==> config.mk <==
export PLATFORM = ihp-sg13g2
export DESIGN_NAME = npc_ras_unit
export DESIGN_NICKNAME = d
export VERILOG_FILES = /design/src/rtl/npc_ras_unit_pkg.sv /design/src/rtl/npc_ras_unit_ras_stack.sv /design/src/rtl/npc_ras_unit.sv
export SDC_FILE = /design/constraint.sdc
export NUM_CORES = 1
export LEC_CHECK = 0
export BUFFER_PORTS_ARGS = -buffer_cell sg13g2_buf_2
export CORE_UTILIZATION = 59
export CTS_CLUSTER_DIAMETER = 50
export DETAILED_ROUTE_END_ITERATION = 8
export PLACE_DENSITY_LB_ADDON = 0.3
export SLEW_MARGIN = 20
export SYNTH_ARGS = -nofsm -noshare
export SYNTH_HDL_FRONTEND = slang
export SYNTH_SLANG_ARGS = --single-unit
==> constraint.sdc <==
create_clock -name clk -period 2.79 [get_ports clk]
set_input_delay 0.279 -clock clk [delete_from_list [all_inputs] [get_ports clk]]
set_output_delay 0.279 -clock clk [all_outputs]
set_load 0.02 [all_outputs]
==> src/rtl/npc_ras_unit_pkg.sv <==
// Shared definitions for the next-PC unit: opcode encodings, default vectors
// and the branch-offset helper.
package npc_ras_unit_pkg;

   typedef enum logic [2:0] {
      NPC_SEQ   = 3'b000,
      NPC_J     = 3'b001,
      NPC_BGTZ  = 3'b010,
      NPC_BEQ   = 3'b011,
      NPC_JAL   = 3'b100,
      NPC_JR    = 3'b101,
      NPC_JR_RA = 3'b110,
      NPC_RSVD  = 3'b111
   } npc_op_e;

   localparam logic [31:0] RESET_PC_DEF = 32'h0000_3000;
   localparam logic [31:0] EXC_VEC_DEF  = 32'h0000_4180;

   // Word offset to byte offset, sign-extended to 32 bits.
   function automatic logic [31:0] sext_shift(input logic [15:0] imm);
      return {{14{imm[15]}}, imm, 2'b00};
   endfunction

endpackage

==> src/rtl/npc_ras_unit_ras_stack.sv <==
// Circular return-address stack; a push when full overwrites the oldest entry.
module ras_stack #(
   parameter int unsigned RAS_DEPTH = 4,
   parameter int unsigned ADDR_W    = 32,
   localparam int unsigned PTR_W    = $clog2(RAS_DEPTH),
   localparam int unsigned CNT_W    = $clog2(RAS_DEPTH + 1)
) (
   input  logic              clk,
   input  logic              rst_n,
   input  logic              push,
   input  logic              pop,
   input  logic [ADDR_W-1:0] push_data,
   output logic [ADDR_W-1:0] top,
   output logic [CNT_W-1:0]  count
);

   logic [ADDR_W-1:0] mem_q [RAS_DEPTH];
   logic [PTR_W-1:0]  ptr_q;
   logic [CNT_W-1:0]  count_q;
   logic [PTR_W-1:0]  top_idx;

   // ptr_q names the next free slot, so the newest entry sits one below it.
   assign top_idx = ptr_q - PTR_W'(1);
   assign top     = mem_q[top_idx];
   assign count   = count_q;

   always_ff @(posedge clk or negedge rst_n) begin
      if (!rst_n) begin
         for (int i = 0; i < RAS_DEPTH; i++) begin
            mem_q[i] <= '0;
         end
         ptr_q   <= '0;
         count_q <= '0;
      end else if (push) begin
         mem_q[ptr_q] <= push_data;
         ptr_q        <= ptr_q + PTR_W'(1);
         if (count_q != CNT_W'(RAS_DEPTH)) begin
            count_q <= count_q + CNT_W'(1);
         end
      end else if (pop && (count_q != '0)) begin
         ptr_q   <= ptr_q - PTR_W'(1);
         count_q <= count_q - CNT_W'(1);
      end
   end

endmodule

==> src/rtl/npc_ras_unit.sv <==
// Next-PC unit: PC/EPC registers, next-address mux, return-address stack and
// a saturating count of return mispredicts.
module npc_ras_unit
   import npc_ras_unit_pkg::*;
#(
   parameter int unsigned     ADDR_W    = 32,
   parameter logic [ADDR_W-1:0] RESET_PC = ADDR_W'(RESET_PC_DEF),
   parameter logic [ADDR_W-1:0] EXC_VEC  = ADDR_W'(EXC_VEC_DEF),
   parameter int unsigned     RAS_DEPTH = 4,
   parameter int unsigned     CNT_W     = 16
) (
   input  logic                           clk,
   input  logic                           rst_n,
   input  logic                           stall,
   input  logic [2:0]                     npc_op,
   input  logic [15:0]                    imm16,
   input  logic [25:0]                    imm26,
   input  logic [ADDR_W-1:0]              gpr_rs,
   input  logic                           cmp_eq,
   input  logic                           exc_req,
   input  logic                           eret,
   output logic [ADDR_W-1:0]              pc,
   output logic [ADDR_W-1:0]              pc_add_4,
   output logic [ADDR_W-1:0]              npc,
   output logic [ADDR_W-1:0]              epc,
   output logic                           ras_hit,
   output logic [$clog2(RAS_DEPTH+1)-1:0] ras_count,
   output logic [CNT_W-1:0]               ras_miss_cnt
);

   logic [ADDR_W-1:0] pc_q;
   logic [ADDR_W-1:0] epc_q;
   logic [CNT_W-1:0]  miss_q;
   logic [ADDR_W-1:0] sext;
   logic [ADDR_W-1:0] ras_top;
   logic              is_ret;
   logic              ras_push;
   logic              ras_pop;

   assign sext     = ADDR_W'(signed'(sext_shift(imm16)));
   assign pc_add_4 = pc_q + ADDR_W'(4);
   assign pc       = pc_q;
   assign epc      = epc_q;

   always_comb begin
      npc = pc_add_4;
      if (exc_req) begin
         npc = EXC_VEC;
      end else if (eret) begin
         npc = epc_q;
      end else begin
         case (npc_op_e'(npc_op))
            NPC_J, NPC_JAL: npc = {pc_q[ADDR_W-1:28], imm26, 2'b00};
            NPC_BGTZ:       npc = ($signed(gpr_rs) > 0) ? pc_q + sext : pc_add_4;
            NPC_BEQ:        npc = cmp_eq ? pc_add_4 + sext : pc_add_4;
            NPC_JR, NPC_JR_RA: npc = gpr_rs;
            default:        npc = pc_add_4;
         endcase
      end
   end

   // The stack only predicts; jr_ra always goes to gpr_rs regardless of hit.
   assign is_ret   = (npc_op == NPC_JR_RA);
   assign ras_hit  = is_ret && (ras_count != '0) && (ras_top == gpr_rs);
   assign ras_push = !stall && !exc_req && (npc_op == NPC_JAL);
   assign ras_pop  = !stall && !exc_req && is_ret;

   ras_stack #(
      .RAS_DEPTH (RAS_DEPTH),
      .ADDR_W    (ADDR_W)
   ) u_ras_stack (
      .clk       (clk),
      .rst_n     (rst_n),
      .push      (ras_push),
      .pop       (ras_pop),
      .push_data (pc_add_4),
      .top       (ras_top),
      .count     (ras_count)
   );

   always_ff @(posedge clk or negedge rst_n) begin
      if (!rst_n) begin
         pc_q   <= RESET_PC;
         epc_q  <= '0;
         miss_q <= '0;
      end else if (!stall) begin
         pc_q <= npc;
         if (exc_req) begin
            epc_q <= pc_q;
         end
         if (ras_pop && !ras_hit && (miss_q != '1)) begin
            miss_q <= miss_q + CNT_W'(1);
         end
      end
   end

   assign ras_miss_cnt = miss_q;

endmodule

==> ihp-sg13g2_excerpts/config.mk <==
# Some lines of ihp-sg13g2/config.mk
# The design's config.mk overrides what is set with ?=.
export DONT_USE_CELLS += \
sg13g2_lgcp_1 \
sg13g2_sighold \
sg13g2_slgcp_1 \
sg13g2_dfrbp_2
export IO_PLACER_V ?= Metal2
export IO_PLACER_H ?= Metal3
export CORE_MARGIN ?= 17.5
export PLACE_DENSITY ?= 0.65
export MIN_ROUTING_LAYER    ?= Metal2
export MAX_ROUTING_LAYER    ?= Metal5
==> ihp-sg13g2_excerpts/tech.lef <==
# Some lines of ihp-sg13g2/lef/sg13g2_tech.lef
LAYER Metal2
  TYPE ROUTING ;
  DIRECTION VERTICAL ;
  PITCH 0.48 ;
  WIDTH 0.20 ;
END Metal2
LAYER Metal3
  TYPE ROUTING ;
  DIRECTION HORIZONTAL ;
  PITCH 0.42 ;
  WIDTH 0.20 ;
END Metal3
LAYER Metal4
  TYPE ROUTING ;
  DIRECTION VERTICAL ;
  PITCH 0.48 ;
  WIDTH 0.20 ;
END Metal4
LAYER Metal5
  TYPE ROUTING ;
  DIRECTION HORIZONTAL ;
  PITCH 0.42 ;
  WIDTH 0.20 ;
END Metal5
# Some lines of ihp-sg13g2/lef/sg13g2_stdcell.lef
SITE CoreSite
  CLASS CORE ;
  SIZE 0.48 BY 3.78 ;
END CoreSite
==> ihp-sg13g2_excerpts/setRC.tcl <==
# Some lines of ihp-sg13g2/setRC.tcl
# Resistance in kohm and capacitance in pF, per um of wire. Final timing uses extracted values instead.
set_layer_rc -layer Metal2 -resistance 2.53519E-03 -capacitance 1.69121E-04
set_layer_rc -layer Metal3 -resistance 1.54329E-03 -capacitance 1.82832E-04
set_layer_rc -layer Metal4 -resistance 6.31424E-04 -capacitance 1.66454E-04
set_layer_rc -layer Metal5 -resistance 6.84051E-04 -capacitance 8.57431E-05
set_wire_rc -signal -resistance 2.07259E-03 -capacitance 1.73072E-04
set_wire_rc -clock -resistance 2.48603E-03 -capacitance 1.44812E-04
==> ihp-sg13g2_excerpts/cells.lib <==
/* Parts of the Liberty data used for synthesis and timing (excerpt, values as in the source).
   Cells: for some kinds of gate, the type with the most total area after synthesis of run 1. It
   also covers part of the worst setup path after layout of run 1. Some of that path's arcs have
   their delay table, with only the index points near the path's slews and loads. Of an arc's
   conditions, only those that set its delay on the path are kept. Everything else is left out. */
/* ihp-sg13g2/lib/sg13g2_stdcell_typ_1p20V_25C.lib */
library (sg13g2_stdcell_typ_1p20V_25C) {
  delay_model : table_lookup;
  capacitive_load_unit (1,pf);
  leakage_power_unit : "1pW";
  time_unit : "1ns";
  voltage_unit : "1V";
  input_threshold_pct_fall : 50;
  input_threshold_pct_rise : 50;
  nom_temperature : 25;
  nom_voltage : 1.2;
  output_threshold_pct_fall : 50;
  output_threshold_pct_rise : 50;
  slew_lower_threshold_pct_fall : 20;
  slew_lower_threshold_pct_rise : 20;
  slew_upper_threshold_pct_fall : 80;
  slew_upper_threshold_pct_rise : 80;
  operating_conditions (sg13g2_stdcell_typ_1p20V_25C) {
    process : 1;
    temperature : 25;
    voltage : 1.2;
  }
  lu_table_template (TIMING_DELAY_7x7ds1) {
    variable_1 : input_net_transition;
    variable_2 : total_output_net_capacitance;
  }
  cell (sg13g2_a221oi_1) {
    area : 14.5152;
    pin (Y) {
      direction : "output";
      function : "!((A1*A2)+(B1*B2)+C1)";
      timing () {
        related_pin : "B1";
        timing_sense : negative_unate;
        timing_type : combinational;
        when : "(A1 * !A2 * B2 * !C1)";
        cell_fall (TIMING_DELAY_7x7ds1) {
          index_1 ("0.0186, 0.0966");
          index_2 ("0.001, 0.0234");
          values ( \
            "0.0456987, 0.140543", \
            "0.0772352, 0.182867" \
          );
        }
      }
    }
    pin (A1) {
      direction : "input";
      capacitance : 0.00296655;
      rise_capacitance : 0.00294125;
      fall_capacitance : 0.00299185;
    }
    pin (A2) {
      direction : "input";
      capacitance : 0.00300247;
      rise_capacitance : 0.00305076;
      fall_capacitance : 0.00295419;
    }
    pin (B1) {
      direction : "input";
      capacitance : 0.00292453;
      rise_capacitance : 0.00291621;
      fall_capacitance : 0.00293285;
    }
    pin (B2) {
      direction : "input";
      capacitance : 0.00302059;
      rise_capacitance : 0.00308525;
      fall_capacitance : 0.00295594;
    }
    pin (C1) {
      direction : "input";
      capacitance : 0.0028559;
      rise_capacitance : 0.00293337;
      fall_capacitance : 0.00277843;
    }
  }
  cell (sg13g2_buf_4) {
    area : 14.5152;
    pin (X) {
      direction : "output";
      function : "A";
      timing () {
        related_pin : "A";
        timing_sense : positive_unate;
        timing_type : combinational;
        cell_rise (TIMING_DELAY_7x7ds1) {
          index_1 ("0.0966, 0.174, 0.3294");
          index_2 ("0.001, 0.0936, 0.156");
          values ( \
            "0.112562, 0.189354, 0.233147", \
            "0.142069, 0.221334, 0.264958", \
            "0.186016, 0.270647, 0.313167" \
          );
        }
      }
    }
    pin (A) {
      direction : "input";
      capacitance : 0.00370215;
      rise_capacitance : 0.0038592;
      fall_capacitance : 0.00354511;
    }
  }
  cell (sg13g2_dfrbpq_1) {
    area : 48.9888;
    cell_leakage_power : 510.516;
    pin (Q) {
      direction : "output";
      function : "IQ";
    }
    pin (CLK) {
      direction : "input";
      capacitance : 0.00276968;
      rise_capacitance : 0.00296935;
      fall_capacitance : 0.00253673;
    }
    pin (D) {
      direction : "input";
      capacitance : 0.00141962;
      rise_capacitance : 0.00140953;
      fall_capacitance : 0.00142972;
    }
    pin (RESET_B) {
      direction : "input";
      capacitance : 0.00508666;
      rise_capacitance : 0.00509659;
      fall_capacitance : 0.00507838;
    }
    ff (IQ,IQN) {
      clear : "RESET_B'";
      clocked_on : "CLK";
      next_state : "D";
    }
  }
  cell (sg13g2_dfrbpq_2) {
    area : 50.8032;
    pin (Q) {
      direction : "output";
      function : "IQ";
      timing () {
        related_pin : "CLK";
        timing_sense : non_unate;
        timing_type : rising_edge;
        cell_rise (TIMING_DELAY_7x7ds1) {
          index_1 ("0.0186, 0.0966, 0.174");
          index_2 ("0.001, 0.0468");
          values ( \
            "0.167479, 0.239245", \
            "0.205028, 0.276785", \
            "0.230715, 0.302456" \
          );
        }
      }
    }
    pin (CLK) {
      direction : "input";
      capacitance : 0.00277906;
      rise_capacitance : 0.00297907;
      fall_capacitance : 0.00254571;
    }
    pin (D) {
      direction : "input";
      capacitance : 0.00142328;
      rise_capacitance : 0.00141333;
      fall_capacitance : 0.00143324;
    }
    pin (RESET_B) {
      direction : "input";
      capacitance : 0.00513072;
      rise_capacitance : 0.00514108;
      fall_capacitance : 0.00512209;
    }
    ff (IQ,IQN) {
      clear : "RESET_B'";
      clocked_on : "CLK";
      next_state : "D";
    }
  }
  cell (sg13g2_mux2_1) {
    area : 18.144;
    cell_leakage_power : 246.339;
    pin (X) {
      direction : "output";
      function : "(!S*A0)+(S*A1)";
    }
    pin (A0) {
      direction : "input";
      capacitance : 0.00278055;
      rise_capacitance : 0.00282301;
      fall_capacitance : 0.00273808;
    }
    pin (A1) {
      direction : "input";
      capacitance : 0.00288461;
      rise_capacitance : 0.0029269;
      fall_capacitance : 0.00284232;
    }
    pin (S) {
      direction : "input";
      capacitance : 0.00505031;
      rise_capacitance : 0.00509659;
      fall_capacitance : 0.00500403;
    }
  }
  cell (sg13g2_nand2_1) {
    area : 7.2576;
    cell_leakage_power : 81.2456;
    pin (Y) {
      direction : "output";
      function : "!(A*B)";
    }
    pin (A) {
      direction : "input";
      capacitance : 0.00288593;
      rise_capacitance : 0.00292764;
      fall_capacitance : 0.00284422;
    }
    pin (B) {
      direction : "input";
      capacitance : 0.00297812;
      rise_capacitance : 0.00309603;
      fall_capacitance : 0.0028602;
    }
  }
  cell (sg13g2_nand4_1) {
    area : 10.8864;
    pin (Y) {
      direction : "output";
      function : "!(A*B*C*D)";
      timing () {
        related_pin : "C";
        timing_sense : negative_unate;
        timing_type : combinational;
        cell_fall (TIMING_DELAY_7x7ds1) {
          index_1 ("0.0186, 0.0966");
          index_2 ("0.001, 0.0234");
          values ( \
            "0.0791897, 0.257114", \
            "0.10484, 0.287102" \
          );
        }
      }
    }
    pin (A) {
      direction : "input";
      capacitance : 0.00287103;
      rise_capacitance : 0.00290247;
      fall_capacitance : 0.00283958;
    }
    pin (B) {
      direction : "input";
      capacitance : 0.00301034;
      rise_capacitance : 0.00310698;
      fall_capacitance : 0.00291369;
    }
    pin (C) {
      direction : "input";
      capacitance : 0.00302907;
      rise_capacitance : 0.00313842;
      fall_capacitance : 0.00291972;
    }
    pin (D) {
      direction : "input";
      capacitance : 0.00299934;
      rise_capacitance : 0.00312127;
      fall_capacitance : 0.00287742;
    }
  }
  cell (sg13g2_nor3_1) {
    area : 9.072;
    pin (Y) {
      direction : "output";
      function : "!(A+B+C)";
      timing () {
        related_pin : "B";
        timing_sense : negative_unate;
        timing_type : combinational;
        cell_rise (TIMING_DELAY_7x7ds1) {
          index_1 ("0.0966, 0.174");
          index_2 ("0.001, 0.0234, 0.039");
          values ( \
            "0.0964829, 0.298894, 0.436026", \
            "0.112423, 0.325133, 0.462346" \
          );
        }
      }
    }
    pin (A) {
      direction : "input";
      capacitance : 0.00301098;
      rise_capacitance : 0.00297013;
      fall_capacitance : 0.00305182;
    }
    pin (B) {
      direction : "input";
      capacitance : 0.00302226;
      rise_capacitance : 0.00301265;
      fall_capacitance : 0.00303188;
    }
    pin (C) {
      direction : "input";
      capacitance : 0.00289876;
      rise_capacitance : 0.00297618;
      fall_capacitance : 0.00282134;
    }
  }
  cell (sg13g2_o21ai_1) {
    area : 9.072;
    cell_leakage_power : 126.64;
    pin (Y) {
      direction : "output";
      function : "!((A1+A2)*B1)";
      timing () {
        related_pin : "A2";
        timing_sense : negative_unate;
        timing_type : combinational;
        cell_rise (TIMING_DELAY_7x7ds1) {
          index_1 ("0.0186, 0.0966, 0.174");
          index_2 ("0.001, 0.0234, 0.039");
          values ( \
            "0.0584838, 0.216364, 0.323736", \
            "0.0878974, 0.251992, 0.359716", \
            "0.108542, 0.286795, 0.394957" \
          );
        }
      }
    }
    pin (A1) {
      direction : "input";
      capacitance : 0.00337155;
      rise_capacitance : 0.00346418;
      fall_capacitance : 0.00327892;
    }
    pin (A2) {
      direction : "input";
      capacitance : 0.0033406;
      rise_capacitance : 0.00352754;
      fall_capacitance : 0.00315366;
    }
    pin (B1) {
      direction : "input";
      capacitance : 0.00320963;
      rise_capacitance : 0.00329962;
      fall_capacitance : 0.00311964;
    }
  }
  cell (sg13g2_xnor2_1) {
    area : 14.5152;
    cell_leakage_power : 194.767;
    pin (Y) {
      direction : "output";
      function : "!(A^B)";
      timing () {
        related_pin : "B";
        timing_sense : positive_unate;
        timing_type : combinational;
        when : "A";
        cell_rise (TIMING_DELAY_7x7ds1) {
          index_1 ("0.0966, 0.174");
          index_2 ("0.001, 0.0234, 0.039");
          values ( \
            "0.100331, 0.168662, 0.211868", \
            "0.121679, 0.190904, 0.234317" \
          );
        }
      }
    }
    pin (A) {
      direction : "input";
      capacitance : 0.00562179;
      rise_capacitance : 0.00565498;
      fall_capacitance : 0.0055886;
    }
    pin (B) {
      direction : "input";
      capacitance : 0.00508831;
      rise_capacitance : 0.00510961;
      fall_capacitance : 0.00506701;
    }
  }
}
Yosys cells after proc, flatten, opt, wreduce, memory -nomap -nowiden:

Index checks and enable logic that the tools add are counted.

* flip-flop bits (word level): 213
* output and inout port bits: 148

* add/subtract/negate cells: 8
* order comparisons: 4
* equal/unequal tests: 10
* mux-type cells: 16
* bitwise gates (word level): 3
* reductions and logical operators: 19

Operator list (count)
* $mux W32: 7
* $bwmux W128: 1
* $pmux W32 S4: 1
* $add A32 B32 Y32: 2
* $bmux W32 S2: 1
* $demux W32 S2: 1
* $add A32 B3 Y32 const B: 1
* $eq A32 B32 Y1: 1
* $gt A32 B1 Y1 const B: 1
* $add A16 B1 Y16 const B: 1
* $ne A16 B16 Y1 const B: 1
* $eq A3 B3 Y1 const B: 3
* $logic_and A1 B1 Y1: 9
* $mux W3: 3
* $eq A3 B2 Y1 const B: 2
* $ge A3 B3 Y1 const B: 2
* $not A2 Y3: 2
* $reduce_and A2 Y1: 3
* $mux W2: 2
* $reduce_or A2 Y1: 2
* $add A3 B1 Y3 const B: 1
* $eq A3 B1 Y1 const B: 1
* $logic_not A1 Y1: 3
* $lt A3 B1 Y1 const B: 1
* other kinds (8): 8

Depth between registers and ports, before layout:

Gate-level depths: netlist of run 1.

* depth after elaboration: 11
* depth in mapped cells: 19
* gate-level depth less buffers: 13

Cells and area by module:

Synthesis of run 1 repeated with hierarchy kept, for this count alone.

* cell total of the unflattened synthesis: 1655
* area total of the unflattened synthesis: 27309.2 um^2

Modules (own cells, without submodules)
* npc_ras_unit: times used 1, cells an instance 1308, area each 16548.0 um^2, sequential area each 3919.1 um^2
* ras_stack: times used 1, cells an instance 347, area each 10761.2 um^2, sequential area each 6515.5 um^2

Least setup slack after synthesis of run 1:

OpenSTA, ideal clock, no wires.

* path kind: register -> output
* start point: register pc_q[4] (netlist: pc[4])
* end point: output npc[19]
* arrival: 2.393 ns
* data required time: 2.511 ns
* path slack: 0.118 ns
* cell stages (with the launch flop): 19
* buffers on the path: 6
* path through: dfrbpq_1 buf_8 buf_8 nand4_1 buf_4 nor2_2 mux2_1 a21o_1 a221oi_1 nand3_1 buf_4 a221oi_1 buf_8 buf_16 nand3_1 mux2_1 xnor2_1 a21oi_1 nor3_1

* cells in the longest elaborated chain, start to end: 6
* elaborated cells between the ends (all ways): 8
* those cells by class: add/sub: 3; mux: 5

RTL lines
* start, declared: RTL line npc_ras_unit.sv:31 `logic [ADDR_W-1:0] pc_q;`
* start signal, assigned: RTL line npc_ras_unit.sv:87 `pc_q <= npc;`
* $add A32 B3 Y32: RTL line npc_ras_unit.sv:41 `assign pc_add_4 = pc_q + ADDR_W'(4);`
* $add A32 B32 Y32: RTL line npc_ras_unit.sv:55 `NPC_BEQ: npc = cmp_eq ? pc_add_4 + sext : pc_add_4;`
* $mux W32: RTL line npc_ras_unit.sv:55
* $pmux W32 S4 *: RTL line npc_ras_unit.sv:52 `case (npc_op_e'(npc_op))`
* $mux W32 *: RTL line npc_ras_unit.sv:49 `end else if (eret) begin`
* $mux W32 *: RTL line npc_ras_unit.sv:47 `if (exc_req) begin`
* end, declared: RTL line npc_ras_unit.sv:24 `output logic [ADDR_W-1:0] npc,`

Mark *: on every way between the ends. The rest lies on a longest branch, timed or not.

Worst setup path after layout of run 1:

* start point: register pc_q[3] (netlist: pc[3])
* end point: output npc[29]

Same word-level chain as after synthesis.

Cells and area after synthesis of run 1, for the excerpt's cell types:

Cells by type
* dfrbpq_1: count 213, total area 10434.6 um^2
* xnor2_1: count 121, total area 1756.3 um^2
* o21ai_1: count 192, total area 1741.8 um^2
* nand2_1: count 205, total area 1487.8 um^2
* mux2_1: count 67, total area 1215.6 um^2
* a221oi_1: count 70, total area 1016.1 um^2
* nor3_1: count 52, total area 471.7 um^2
* nand4_1: count 35, total area 381.0 um^2
* buf_4: count 17, total area 246.8 um^2
* other types (32): count 809, total area 8378.0 um^2
* all cells: count 1781, total area 27129.8 um^2

Slew, load and delay along the final worst setup path of run 1:

Extracted parasitics: loads include the wires, and delays are computed at the effective capacitance, not at the whole load.

* path kind: register -> output
* launch clock arrival: 0.2998 ns

Arc by arc
* dfrbpq_2: arc CLK to Q, edges rise to rise, wire delay to the input 0.0000 ns, input slew 0.0248 ns, load 0.0149 pF, cell delay 0.1922 ns
* nand4_1: arc C to Y, edges rise to fall, wire delay to the input 0.0000 ns, input slew 0.0434 ns, load 0.0145 pF, cell delay 0.1951 ns
* buf_8: arc A to X, edges fall to fall, wire delay to the input 0.0003 ns, input slew 0.1882 ns, load 0.0304 pF, cell delay 0.1391 ns
* or2_1: arc B to X, edges fall to fall, wire delay to the input 0.0005 ns, input slew 0.0331 ns, load 0.0041 pF, cell delay 0.1010 ns
* a221oi_1: arc A2 to Y, edges fall to rise, wire delay to the input 0.0000 ns, input slew 0.0319 ns, load 0.0112 pF, cell delay 0.2147 ns
* a21oi_2: arc B1 to Y, edges rise to fall, wire delay to the input 0.0002 ns, input slew 0.2004 ns, load 0.0072 pF, cell delay 0.0668 ns
* a221oi_1: arc A2 to Y, edges fall to rise, wire delay to the input 0.0001 ns, input slew 0.0619 ns, load 0.0048 pF, cell delay 0.1689 ns
* nand3_1: arc C to Y, edges rise to fall, wire delay to the input 0.0000 ns, input slew 0.1279 ns, load 0.0148 pF, cell delay 0.1786 ns
* a221oi_1: arc B2 to Y, edges fall to rise, wire delay to the input 0.0003 ns, input slew 0.1455 ns, load 0.0054 pF, cell delay 0.1902 ns
* buf_4: arc A to X, edges rise to rise, wire delay to the input 0.0000 ns, input slew 0.1417 ns, load 0.0380 pF, cell delay 0.1604 ns
* buf_1: arc A to X, edges rise to rise, wire delay to the input 0.0011 ns, input slew 0.0566 ns, load 0.0051 pF, cell delay 0.0779 ns
* nand3_1: arc B to Y, edges rise to fall, wire delay to the input 0.0000 ns, input slew 0.0312 ns, load 0.0135 pF, cell delay 0.1336 ns
* o21ai_1: arc A2 to Y, edges fall to rise, wire delay to the input 0.0002 ns, input slew 0.1405 ns, load 0.0065 pF, cell delay 0.1416 ns
* xnor2_1: arc B to Y, edges rise to rise, wire delay to the input 0.0000 ns, input slew 0.1124 ns, load 0.0055 pF, cell delay 0.1184 ns
* a221oi_1: arc B1 to Y, edges rise to fall, wire delay to the input 0.0000 ns, input slew 0.0919 ns, load 0.0108 pF, cell delay 0.1213 ns
* nor3_1: arc B to Y, edges fall to rise, wire delay to the input 0.0002 ns, input slew 0.1352 ns, load 0.0036 pF, cell delay 0.1281 ns
* buf_2: arc A to X, edges rise to rise, wire delay to the input 0.0000 ns, input slew 0.0941 ns, load 0.0259 pF, cell delay 0.1308 ns

* arrival: 2.7621 ns
* data required time: 2.5110 ns
* path slack: -0.2511 ns

==> reports/qor.txt, run 1 <==
WL Metal2: 35100 µm
Via density: 6.98
Placed cell count: 2039
TritonCTS clock tree: built
Ys Warns: 1
Clock latency on the worst-skew pair: 300 ps
Tap cells: 0
Final WL: 72400 µm
Port Buffer Count: 230
Failing checks: setup timing
FMAX: 329 MHz
Rel. slew slack: 75.7%
Multiplexer share of the synthesized area: 8.98%
Worst hold path class: primary input to asynchronous set/reset pin
Clock Pin Slew Worst Setup and Hold Paths: 20 ps
Synth area leaders: dfrbpq_1 38%, xnor2_1 6.5%, o21ai_1 6.4%
DR WL/cell: 33.3 µm
Metal3 Wirelength: 31000 µm
Compound-Gate Fraction of Synth Area: 14.8%
CP arrival: 2760 ps
IO Pins: 231
CTS Buffer Depth: 3
Clock net sink count: 213
Top-area cell type share of the netlist area: 38.5%
Row cnt: 56
Unrepaired setup endpoints after global routing: true
Final core occ: 70.7%
Final setup viols: 21
Simple-gate share of the synthesized area: 20.3%
Seq/Total Area, Yosys: 38.5%
Total GRT Usage: 14.9%
Vias in the first global route: 14701
Most instantiated cells after synthesis: 213 x dfrbpq_1, 205 x nand2_1, 192 x o21ai_1
Status: complete, but fails checks
Global route total overflow: 0
Initial core utilization: 59.9%
Nets: 2240
Largest family of logic cells by synthesized area: simple AND/OR/NAND/NOR gates
Cell taking the most area after synthesis: dfrbpq_1
Cell Area, Placed: 29000 µm²
CP startpoint kind: flip-flop
FILL cells: 2125
Post-Syn Area per Cell: 15.2 µm²
DRC: 0
Area delta synth->final: 18.0%
Hold_ws: 238 ps
Fin cells: 2171
Synth Instances: 1781
Register bit total from synthesis: 213
Setup WS post-layout: -251 ps
Ratio of cells with drive above 1 in the final layout: 18.6%
Clock skew: 7.69 ps
Placeable Area: 45300 µm²
Worst endpoint required time: 2510 ps
Antenna violations before repair: 0
Total of max-cap violations: 0
Pwr dens: 358 nW/µm²
Fin crit share: 109%
Crit Path Category: flip-flop to output port
Hold-fix buffers, CTS: 0
Area of the multi-input gates: 14400 µm²
Worst vdd ir: 5.42 mV
Register area: 10400 µm²
First-pass detailed-route iteration total: 5
Crit path time final: 3040 ps
RePlAce Congestion: 0.561
Post-Syn Area: 27100 µm²
Die H: 249 µm
Leak Pwr: 1.05 µW
Post-DP HPWL: 57000 µm
Overall die area: 62200 µm²
CP endpoint kind: output port
Crit path max fanout: 6
Syn Nets: 1864
Final hold viol count: 0
Post-synthesis cell type count: 41
Vias: 15162
Final instance area: 32000 µm²
Largest net degree at the start of global routing: 9
Worst-margin pin slew: 610 ps
Pins over their fanout limit: 0
Diode count: 0
CTS root buf: buf_8
Die Wd: 249 µm
Ys flop type: dfrbpq_1
Slew Viols, Final: 0
H-tree depth: 3
Number of DRC markers in iteration 0: 1482
Global-route wire length before repair: 107000 µm
Detail Route Antenna Nets: 0
Num CTS Buffers: 41
Routed length on Metal4: 6130 µm
Count leader, synth: dfrbpq_1
Xor/xnor share of the synthesized area: 8.13%
## where the power goes
| group | total, µW | switching (µW) | internal (µW) |
|---|---|---|---|
| clock network | 3180 | 1030 | 2150 |
| registers | 5320 | 308 | 5010 |
| logic | 2970 | 1560 | 1410 |
## cells in the final DEF, fill, tap and decap left out, types with 70 or more instances in the layout
master	netlist	layout
nor2_1	100	96
o21ai_1	192	192
a221oi_1	70	70
a21oi_1	90	85
inv_1	76	78
buf_2	42	254
xnor2_1	121	121
nand2_1	205	201
dfrbpq_1	213	205
buf_1	146	276
## per-layer routing
metal	share of wire, %	vias to the layer above	global-route usage (%)
Metal2	49	7161	36.9
Metal3	43	872	23.1
Metal4	8.5	13	1.04
Metal5	0.17	-	0
Metal1	-	7116	-
## timing repair
item                                    CTS  global route
pin swaps                                58            47
setup buffers                            58            40
endpoints found under the setup margin   21            24
resized for setup                        52            37
## per-stage QoR
stage | setup WS (ps) | total power (µW) | TNS (ps)
after floorplan | 118 | 7330 | 0
after global placement | 34.4 | 8050 | 0
after detailed placement | -91.4 | 8130 | -321
after CTS | -165 | 11400 | -1740
after global routing | -448 | 11800 | -7420
final | -251 | 11500 | -3300
## critical path: stages (launching register included)
cell	delay (ps)
dfrbpq_2	190
nand4_1	200
buf_8	140
or2_1	100
a221oi_1	210
a21oi_2	70
a221oi_1	170
nand3_1	180
a221oi_1	190
buf_4	160
buf_1	80
nand3_1	130
o21ai_1	140
xnor2_1	120
a221oi_1	120
nor3_1	130
buf_2	130
## path summary, 6_finish.rpt
| kind | cells after the start | from | endpoint | slack, ps |
|---|---|---|---|---|
| setup reg to reg | 23 | pc[4] | pc[31] | -230 |
| hold reg to reg | 2 | u_ras_stack.mem_q[92] | u_ras_stack.mem_q[92] | 280 |
| hold / removal | 1 | rst_n | epc[24] | 240 |
| max in group asynchronous | 5 | rst_n | u_ras_stack.mem_q[69] | 1620 |
| min in group clk | 2 | stall | pc[17] | 260 |
| setup / recovery | 16 | pc[3] | npc[29] | -250 |
## final cells by class
| type | instances | share of cell area (%) |
|---|---|---|
| multi-input cells | 1266 | 44.8 |
| flip-flops and latches | 213 | 32.6 |
| repair buffers | 553 | 15.0 |
| clock buffers | 48 | 5.85 |
| inverters | 82 | 1.51 |
| clock inverters | 9 | 0.204 |
## kinds of logic after synthesis
kind of cell           after synthesis
XOR/XNOR                           152
AO/OA/AOI/OAI                      389
multiplexers                        99
AND/OR/NAND/NOR                    626
buffers and inverters              302
flip-flops                         213
## flip-flops by register name (all words and copies together), names as in the netlist
signal,cells
epc,32
pc,32
ras_miss_cnt,16
u_ras_stack.count,3
u_ras_stack.mem_q,128
u_ras_stack.ptr_q,2
Note: power is estimated with default switching activity, not from simulation.
==> run 2: changes to the inputs <==
==> constraint.sdc (replaced) <==
create_clock -name clk -period 3.2 [get_ports clk]
set_input_delay 0.32 -clock clk [delete_from_list [all_inputs] [get_ports clk]]
set_output_delay 0.32 -clock clk [all_outputs]
set_load 0.02 [all_outputs]
==> run 2 against run 1 <==
The flow now finishes without violations. Utilization is 1.2 points lower. Clock power shrank 3%. Clock skew up 12 ps. Combinational power shrank 15%. Non-clock buffer count decreased by 65. Sequential power decreased by 13%. Total power down 10%. Cell count decreased by 2.6%. Critical path type unchanged. Largest cell class unchanged. Highest routed layer unchanged.
==> reports/qor.txt, run 2 (same netlist as run 1, synthesis figures left out) <==
Routed length on Metal4: 5740 µm
Flop pwr share: 45.2%
Worst-margin pin slew: 700 ps
WL Metal2: 34500 µm
Clock net sink count: 213
Hold-fix buffers, CTS: 0
First-pass detailed-route iteration total: 7
Vias in the first global route: 14212
CTS Buffer Depth: 3
Largest net degree at the start of global routing: 9
FMAX: 321 MHz
TritonCTS clock tree: built
Register area: 10400 µm²
Clock Pin Slew Worst Setup and Hold Paths: 20 ps
Buf/Inv on CP: 5
Number of DRC markers in iteration 0: 1451
Clock latency on the worst-skew pair: 320 ps
Worst hold path class: flip-flop to flip-flop
Top reg by flops: u_ras_stack.mem_q
Sw Ratio: 25.2%
Max FFs per register: 128
Slew Viols, Final: 0
Row cnt: 56
Rel. slew slack: 72.1%
Total of max-cap violations: 0
Ratio of cells with drive above 1 in the final layout: 16.9%
IO Pins: 231
Diode count: 0
Tap cells: 0
DRC: 0
H-tree depth: 3
Worst vdd ir: 8.62 mV
Leak Pwr: 1.09 µW
Unrepaired setup endpoints after global routing: true
Area delta synth->final: 16.0%
Hold path cells: 2
Global-route wire length before repair: 106000 µm
Pwr dens: 326 nW/µm²
Crit path max fanout: 5
CP endpoint kind: output port
FILL cells: 2100
Final core occ: 69.4%
Clock skew: 19.7 ps
Pins over their fanout limit: 0
CP Cell Sequence: nand4_1, buf_4, buf_2, or2_1, a221oi_1, a21oi_2, a221oi_1, nand3_1, a221oi_1, buf_2, buf_4, nand3_1, mux2_1, xnor2_1, a21oi_2, nor3_2, buf_2
Worst endpoint required time: 2880 ps
Overall die area: 62200 µm²
CTS root buf: buf_8
Antenna violations before repair: 0
Area of the multi-input gates: 14200 µm²
Initial core utilization: 59.9%
Die H: 249 µm
Commonest non-fill, non-tap cell in the layout: buf_2
Vias: 14962
Die Wd: 249 µm
Total GRT Usage: 14.7%
Crit path time final: 3110 ps
Slowest-stage cell, CP: dfrbpq_2
RePlAce Congestion: 0.541
Delay-heaviest family, CP: compound AO/OA/AOI/OAI gates
Via density: 7.08
Detail Route Antenna Nets: 0
CP arrival: 2790 ps
Final setup viols: 0
Num CTS Buffers: 43
Status: finished clean
Logic pwr share: 24.7%
Placeable Area: 45300 µm²
Setup TNS: 0 ps
P_sw: 2580 µW
Crit Path Category: flip-flop to output port
Internal: 7680 µW
CP startpoint kind: flip-flop
Global route total overflow: 0
Clk pwr share: 30.1%
Cell Area, Placed: 28800 µm²
CP max stage delay: 210 ps
DR WL/cell: 33.9 µm
Final hold viol count: 0
Most frequent cells in the layout: 246 x buf_2, 230 x buf_1, 209 x dfrbpq_1
Final WL: 71800 µm
Fin cells: 2114
Post-DP HPWL: 56600 µm
Fin crit share: 97.2%
Port Buffer Count: 230
Placed cell count: 2003
Final instance area: 31500 µm²
Stages on worst setup path: 17
Hold_ws: 284 ps
Metal3 Wirelength: 31300 µm
Nets: 2177
Worst r2r path cells: 16
-- run 2: cell types whose count changed in the layout (fill, tap and decap cells not counted), sizes merged --
| cell | before | now |
|---|---|---|
| buf | 601 | 540 |
| inv | 91 | 95 |
-- run 2: power groups by stage --
stage               clock network, µW  logic (µW)  registers [µW]
floorplan                           0        1790            4610
global placement                    0        2380            4640
detailed placement                  0        2420            4660
CTS                              3070        2460            4630
global route                     3190        2700            4680
finish                           3090        2530            4640
-- run 2: layout make-up --
class / count / share of cell area (%)
Multi-Input combinational cell: 1266 / 45.1
Sequential cell: 213 / 33.2
Timing Repair Buffer: 488 / 13.1
Clock buffer: 52 / 6.74
Inverter: 82 / 1.53
Clock inverter: 13 / 0.300
-- run 2: per-layer routing --
layer / vias to the layer above / track usage [%] / part of all wire [%]
Metal5: - / 0 / 0.17
Metal4: 19 / 1.10 / 8.0
Metal3: 852 / 22.9 / 44
Metal2: 7097 / 36.1 / 48
Metal1: 6994 / - / -
-- run 2: what timing repair did --
| item | 4_1_cts | 5_1_grt |
|---|---|---|
| setup endpoints to repair | 15 | 21 |
| resized for setup | 5 | 22 |
| pin swaps | 9 | 36 |
| setup buffers | 13 | 34 |
-- run 2: worst paths after layout --
path	startpoint	to	slack [ps]
setup reg to reg	pc[2]	pc[30]	590
hold reg to reg	u_ras_stack.mem_q[37]	u_ras_stack.mem_q[37]	280
min in group asynchronous	rst_n	u_ras_stack.mem_q[20]	330
max in group asynchronous	rst_n	u_ras_stack.mem_q[46]	1940
setup / recovery	pc[4]	npc[19]	90
hold / removal	u_ras_stack.mem_q[37]	u_ras_stack.mem_q[37]	280
-- run 2: through the flow --
step,worst slack [ps],power [µW]
after floorplan,487,6390
after global placement,158,7020
after detailed placement,113,7080
after CTS,16.3,10200
after global routing,-123,10600
final,89.4,10300
-- run 2: tightest hold or removal path, cell delays in order, from the launching register on --
cell	delay [ps]
dfrbpq_1	170
nand2_1	40
o21ai_1	40
